--- config.mk ---
export PLATFORM = asap7
export DESIGN_NAME = ddr3_read_scheduler
export DESIGN_NICKNAME = d
export VERILOG_FILES = /design/src/rtl/ddr3_read_pkg.sv /design/src/rtl/ddr3_read_scheduler.sv
export SDC_FILE = /design/constraint.sdc
export NUM_CORES = 1
export LEC_CHECK = 0
export BUFFER_PORTS_ARGS = -buffer_cell BUFx2_ASAP7_75t_R
export CORE_AREA = 3 3 16 19.4
export CORNER = TC
export DETAILED_ROUTE_END_ITERATION = 10
export DIE_AREA = 0 0 19 22.4
export GPL_TIMING_DRIVEN = 0
export HOLD_SLACK_MARGIN = 2.0
export PLACE_DENSITY_LB_ADDON = 0.15
export SYNTH_ARGS = -nofsm -noshare
export SYNTH_HDL_FRONTEND = slang
export SYNTH_SLANG_ARGS = --single-unit
--- constraint.sdc ---
# times in ps, capacitances in fF
create_clock -name ddr3clk -period 505 [get_ports ddr3clk]
set_input_delay 101 -clock ddr3clk [delete_from_list [all_inputs] [get_ports ddr3clk]]
set_output_delay 101 -clock ddr3clk [all_outputs]
set_load 10 [all_outputs]
--- src/rtl/ddr3_read_pkg.sv ---
// Shared types and size derivations for the DDR3 frame read scheduler.
package ddr3_read_pkg;

  typedef enum logic [1:0] {
    S_IDLE,
    S_ISSUE,
    S_GAP,
    S_DRAIN
  } state_e;

  typedef logic [1:0] third_t;

  localparam int BEAT_CNT_W = 15;

  // A DDR3 word is 256 bits, so one strip line spans width*bits/256 words.
  function automatic int calc_third_stride(input int third_width, input int pix_width);
    return third_width * pix_width / 256;
  endfunction

  function automatic int calc_beats_per_frame(input int lines, input int stride);
    return 3 * lines * stride;
  endfunction

endpackage

--- src/rtl/ddr3_read_scheduler.sv ---
// Schedules one frame read as three strip commands to the gray-filter reader
// and tracks returning beats to know when the frame buffer can be released.
module ddr3_read_scheduler
  import ddr3_read_pkg::*;
#(
  parameter int in_width          = 16,
  parameter int frame_third_width = 240,
  parameter int frame_lines       = 480
) (
  input  logic        ddr3clk,
  input  logic        ddr3clk_reset,
  input  logic        enable,
  input  logic        frame_wr_done,
  input  logic [26:0] frame_wr_base,
  output logic [28:0] start_data,
  output logic        start_valid,
  input  logic        start_ready,
  input  logic        ddr3_readdatavalid,
  output logic        frame_rd_done,
  output logic [26:0] frame_rd_base,
  output logic        busy,
  output logic [7:0]  frames_dropped,
  output logic        beat_overflow
);

  localparam int THIRD_STRIDE    = calc_third_stride(frame_third_width, in_width);
  localparam int BEATS_PER_FRAME = calc_beats_per_frame(frame_lines, THIRD_STRIDE);
  localparam logic [BEAT_CNT_W-1:0] BEATS_LAST = BEAT_CNT_W'(BEATS_PER_FRAME);

  state_e                  state_q, state_d;
  third_t                  third_q, third_d;
  logic [BEAT_CNT_W-1:0]   beat_cnt_q, beat_cnt_d;
  logic                    pending_valid_q, pending_valid_d;
  logic [26:0]             pending_base_q, pending_base_d;
  logic [26:0]             rd_base_q, rd_base_d;
  logic                    start_valid_q, start_valid_d;
  logic [28:0]             start_data_q, start_data_d;
  logic                    rd_done_q, rd_done_d;
  logic [7:0]              dropped_q, dropped_d;
  logic                    overflow_q, overflow_d;
  logic                    consume;

  function automatic logic [28:0] cmd_word(input third_t t, input logic [26:0] base);
    return {t, base + 27'(t) * 27'(THIRD_STRIDE)};
  endfunction

  always_comb begin
    state_d         = state_q;
    third_d         = third_q;
    beat_cnt_d      = beat_cnt_q;
    pending_valid_d = pending_valid_q;
    pending_base_d  = pending_base_q;
    rd_base_d       = rd_base_q;
    start_valid_d   = start_valid_q;
    start_data_d    = start_data_q;
    rd_done_d       = 1'b0;
    dropped_d       = dropped_q;
    overflow_d      = overflow_q;
    consume         = 1'b0;

    // Beats with no frame in flight mean the reader and scheduler disagree.
    if (ddr3_readdatavalid) begin
      if (state_q == S_IDLE) overflow_d = 1'b1;
      else                   beat_cnt_d = beat_cnt_q + 15'd1;
    end

    case (state_q)
      S_IDLE: begin
        if (enable && pending_valid_q) begin
          consume       = 1'b1;
          rd_base_d     = pending_base_q;
          third_d       = 2'd0;
          beat_cnt_d    = '0;
          start_valid_d = 1'b1;
          start_data_d  = cmd_word(2'd0, pending_base_q);
          state_d       = S_ISSUE;
        end
      end
      S_ISSUE: begin
        if (start_ready) begin
          start_valid_d = 1'b0;
          state_d       = (third_q < 2'd2) ? S_GAP : S_DRAIN;
        end
      end
      S_GAP: begin
        third_d       = third_q + 2'd1;
        start_valid_d = 1'b1;
        start_data_d  = cmd_word(third_q + 2'd1, rd_base_q);
        state_d       = S_ISSUE;
      end
      S_DRAIN: begin
        if (beat_cnt_q >= BEATS_LAST) begin
          rd_done_d = 1'b1;
          state_d   = S_IDLE;
        end
      end
      default: state_d = S_IDLE;
    endcase

    // A new frame replaces an unread one; a same-cycle hand-off is not a drop.
    if (frame_wr_done) begin
      pending_base_d  = frame_wr_base;
      pending_valid_d = 1'b1;
      if (pending_valid_q && !consume && dropped_q != 8'hFF) dropped_d = dropped_q + 8'd1;
    end else if (consume) begin
      pending_valid_d = 1'b0;
    end
  end

  always_ff @(posedge ddr3clk) begin
    if (ddr3clk_reset) begin
      state_q         <= S_IDLE;
      third_q         <= 2'd0;
      beat_cnt_q      <= '0;
      pending_valid_q <= 1'b0;
      pending_base_q  <= '0;
      rd_base_q       <= '0;
      start_valid_q   <= 1'b0;
      start_data_q    <= '0;
      rd_done_q       <= 1'b0;
      dropped_q       <= '0;
      overflow_q      <= 1'b0;
    end else begin
      state_q         <= state_d;
      third_q         <= third_d;
      beat_cnt_q      <= beat_cnt_d;
      pending_valid_q <= pending_valid_d;
      pending_base_q  <= pending_base_d;
      rd_base_q       <= rd_base_d;
      start_valid_q   <= start_valid_d;
      start_data_q    <= start_data_d;
      rd_done_q       <= rd_done_d;
      dropped_q       <= dropped_d;
      overflow_q      <= overflow_d;
    end
  end

  assign start_valid    = start_valid_q;
  assign start_data     = start_data_q;
  assign frame_rd_done  = rd_done_q;
  assign frame_rd_base  = rd_base_q;
  assign busy           = (state_q != S_IDLE);
  assign frames_dropped = dropped_q;
  assign beat_overflow  = overflow_q;

endmodule

==> out/qor_table.md <==
| Step | Result | Reported |
| --- | --- | --- |
| outcome | Outcome | completed |
| critical path | Worst setup EP type | register |
| logic synthesis | Synth Register Bits | 112 |
| critical path | Worst r2r src | third_q[0] |
| critical path | Startpoint kind of the worst setup timing path | register |
| timing | Normalized max-slew margin | 0.729 |
| drt | Routed WL per cell | 2.50 µm |
| critical path | Reg2reg end | start_data[15] |
| hold path | Min-Delay Path Depth | 1 |
| clock network | Clk Tree Root Cell | BUFx4 |
| critical path | Maximum fanout encountered on the critical timing path | 10 |
| logic synthesis | Netlist area before placement | 82.8 µm² |
| timing | Final clock period utilization by the worst path | 0.937 |
| timing | Setup repair after global routing missed its margin | false |
| logic synthesis | Mapped Nets | 669 |
| timing | Pin slew with the least headroom to its limit | 86.9 ps |
| die | Area enclosed by the die boundary | 426 µm² |
| global route | Via count of the first global-routing pass | 5566 |
| critical path | Type of the setup path with the least slack | reg2reg |
| drt | Post-detailed-route DRC marker count | 0 |
| timing | Setup clock skew after layout | 5.56 ps |
| timing | Crit path time final | 473 ps |
| cells and area | Final net count | 780 |
| clock network | Post-cts hold buffer count | 0 |
| logic synthesis | Complex-gate fraction of the synthesized area | 0.246 |
| timing | Final setup TNS | 0 ps |
| hold path | Worst min-delay path startpoint | start_data[26] |
| logic synthesis | Xor-xnor portion of the synthesized cell area | 0.0588 |
| hold path | Path type of the worst min-delay path | reg2reg |
| critical path | Flop2flop setup slack | 32 ps |
| logic synthesis | Number of warning messages in the yosys log | 1 |
| global route | Combined global-route utilization of all metal layers | 0.0600 |
| global route | Pin count of the biggest net entering global routing | 20 |
| drt | First DRT Iteration DRCs | 119 |
| clock network | CTS tree | done |
| logic synthesis | Distinct cell type count after synthesis | 38 |
| logic synthesis | Arithmetic-cell share of the synthesized area counting full adders, half adders and majority gates | 0.00405 |
| logic synthesis | Simple-gate share of the synthesized area | 0.212 |
| power and ir drop | Cell area power density | 5990 nW/µm² |
| placement | Final estimated routing congestion in global placement | 0.549 |
| cells and area | Share of layout cells above drive strength 1 | 0.390 |
| placement | Post-detailed-placement half-perimeter wirelength | 1.73 mm |
| die | Starting Density | 0.401 |
| drt | Total via count after detailed routing | 6006 |
| critical path | CP required | 563 ps |
| power and ir drop | Largest vdd supply drop | 1.42 mV |
| clock network | H-tree levels | 3 |
| hold path | Sink of the worst hold path | start_data[26] |
| die | Placeable Area | 206 µm² |
| die | Die width | 19 µm |
| clock network | Post-CTS setup buffer count | 0 |
| clock network | Number of buffers created by CTS | 9 |
| logic synthesis | Sequential-to-total area share from yosys stat | 0.394 |
| timing | Final number of max-transition violations | 0 |
| timing | Hold Vio Cnt, Final | 0 |
| critical path | R2R cell count | 12 |
| job | Max Cap Violations | 0 |
| logic synthesis | Largest family of logic cells by synthesized area | compound AO/OA/AOI/OAI gates |
| power and ir drop | Leakage dissipation | 85.3 nW |
| cells and area | Area added between synthesis and finish | 15.3% |
| drt | Average vias per placed instance | 6.91 |
| drt | Number of nets with antenna violations after detailed routing | 0 |
| critical path | Arrival time reported for the critical path endpoint | 531 ps |
| die | Number of primary I/O pins | 101 |
| cells and area | ANT cells | 0 |
| cells and area | Leading cell type in the layout, fill and taps excluded | BUFx2 |
| drt | Pre-Repair DR Iteration Count | 4 |
| cells and area | Commonest cells after routing, fill and taps aside | 134 x BUFx2, 112 x DFFHQNx1, 86 x INVx1 |
| clock network | Total clock sinks | 112 |
| placement | Count of input and output buffers | 100 |
| clock network | Clock latency on the worst-skew pair | 71 ps |
| placement | Pre-CTS WS | 37.1 ps |
| timing | Worst Slack Setup Final | 31.8 ps |
| timing | Setup Viol. Count Final | 0 |
| logic synthesis | Post-synthesis average cell area | 0.130 µm² |
| clock network | Post-cts resize count | 0 |
| die | Y dimension of the die | 22.4 µm |
| timing | Maximum clock frequency | 2110 MHz |
| global route | Total global routing overflow | 0 |
| die | Site row count | 59 |
| drt | Sum of routed wire length over all layers | 2.17 mm |
| logic synthesis | Post-Synthesis Cells | 635 |
| clock network | Clock-pin slew reported for the worst setup and hold paths after clock tree synthesis | 34 ps |
| global route | First-pass GRT wire length | 3.21 mm |
| clock network | Maximum buffer depth of the clock tree | 2 |
## stage by stage
step	hold WS [ps]	total power [mW]	instance area (µm²)	util	std cells
2_1_floorplan	50.2	0.418	82.8	-	635
6_report	52.1	0.573	95.6	0.463	869
3_3_place_gp	52.1	0.449	93.6	0.453	853
3_5_place_dp	53.6	0.450	93.6	0.453	853
4_1_cts	52.7	0.576	95.6	0.463	869
5_1_grt	50.8	0.590	95.6	0.463	869
## worst max-delay path, stage by stage (launching register included)
cell and delay [ps]:
DFFHQNx1 63, BUFx2 40, NAND2x1 37, OAI21x1 23, FAx1 49, OA21x2 36, OR3x1 16, AND3x1 36
AO31x2 28, AO21x1 38, OR3x1 31, AND4x1 33, OA31x2 29
## cell families after synthesis
kind of cell	Yosys count
and+or+nand+nor	197
DFF	112
xor gates and xnor gates	30
buffers and inverters	125
adders and majority gates	2
AOI/OAI and AO/OA	169
## flip-flops by register name (all words and copies together), names as in the netlist
register         count
frame_rd_base       27
pending_base_q      27
start_data          27
beat_cnt_q          15
frames_dropped       8
state_q              2
third_q              2
beat_overflow        1
frame_rd_done        1
pending_valid_q      1
start_valid          1
## worst max path at each step
stage | depth (start not counted) | to | slack, ps | start
2_1_floorplan | 11 | start_data[19] | 71 | frame_rd_base[0]
3_3_place_gp | 12 | start_data[15] | 36 | third_q[0]
3_5_place_dp | 12 | start_data[15] | 37 | third_q[0]
4_1_cts | 12 | start_data[15] | 34 | third_q[0]
5_1_grt | 12 | start_data[15] | 17 | third_q[0]
6_report | 12 | start_data[15] | 32 | third_q[0]
## where the power goes
group          switching (mW)  internal [mW]  leakage [nW]
clock                  0.0954         0.0406          1.84
combinational          0.0888         0.0519          58.5
sequential             0.0144          0.282          25.0
## synth_stat cells (all sizes together)
cell type	instances	area, µm²
DFFHQN	112	32.7
INV	88	4.01
NAND2	68	5.95
OA211	54	6.30
AO21	40	3.50
OR3	40	3.50
BUF	37	3.03
AND2	29	2.54
XNOR2	24	3.91
AOI211	22	3.85
NOR2	20	1.75
AND3	15	1.31
AOI21	13	1.52
OA21	12	1.22
OR2	10	0.904
OR4	10	1.02
AO221	8	1.17
OAI21	8	0.933
XOR2	6	0.962
AO32	4	0.467
OR5	3	0.350
OA222	2	0.350
AND4	1	0.102
AO222	1	0.175
AO22	1	0.131
AO31	1	0.233
FA	1	0.204
MAJ	1	0.131
NOR3	1	0.160
OA22	1	0.146
OA31	1	0.219
OAI22	1	0.146
## cell type report
cell class                      instances  area, µm²
Buffer                                 37       3.03
Tap cell                              118       3.44
Sequential cell                       112       32.7
Fill cell                            1099        111
Clock inverter                          7       1.06
Clock buffer                            9      0.919
Multi-Input combinational cell        398       43.1
Inverter                               88       4.01
Timing Repair Buffer                  100       7.29
## layer usage
metal	GRT usage	wire length (µm)
M2	0.128	852
M7	0	0
M4	0.0258	207
M3	0.118	1020
M6	0	0
M5	0.0206	97
(Power assumes the default switching activity.)
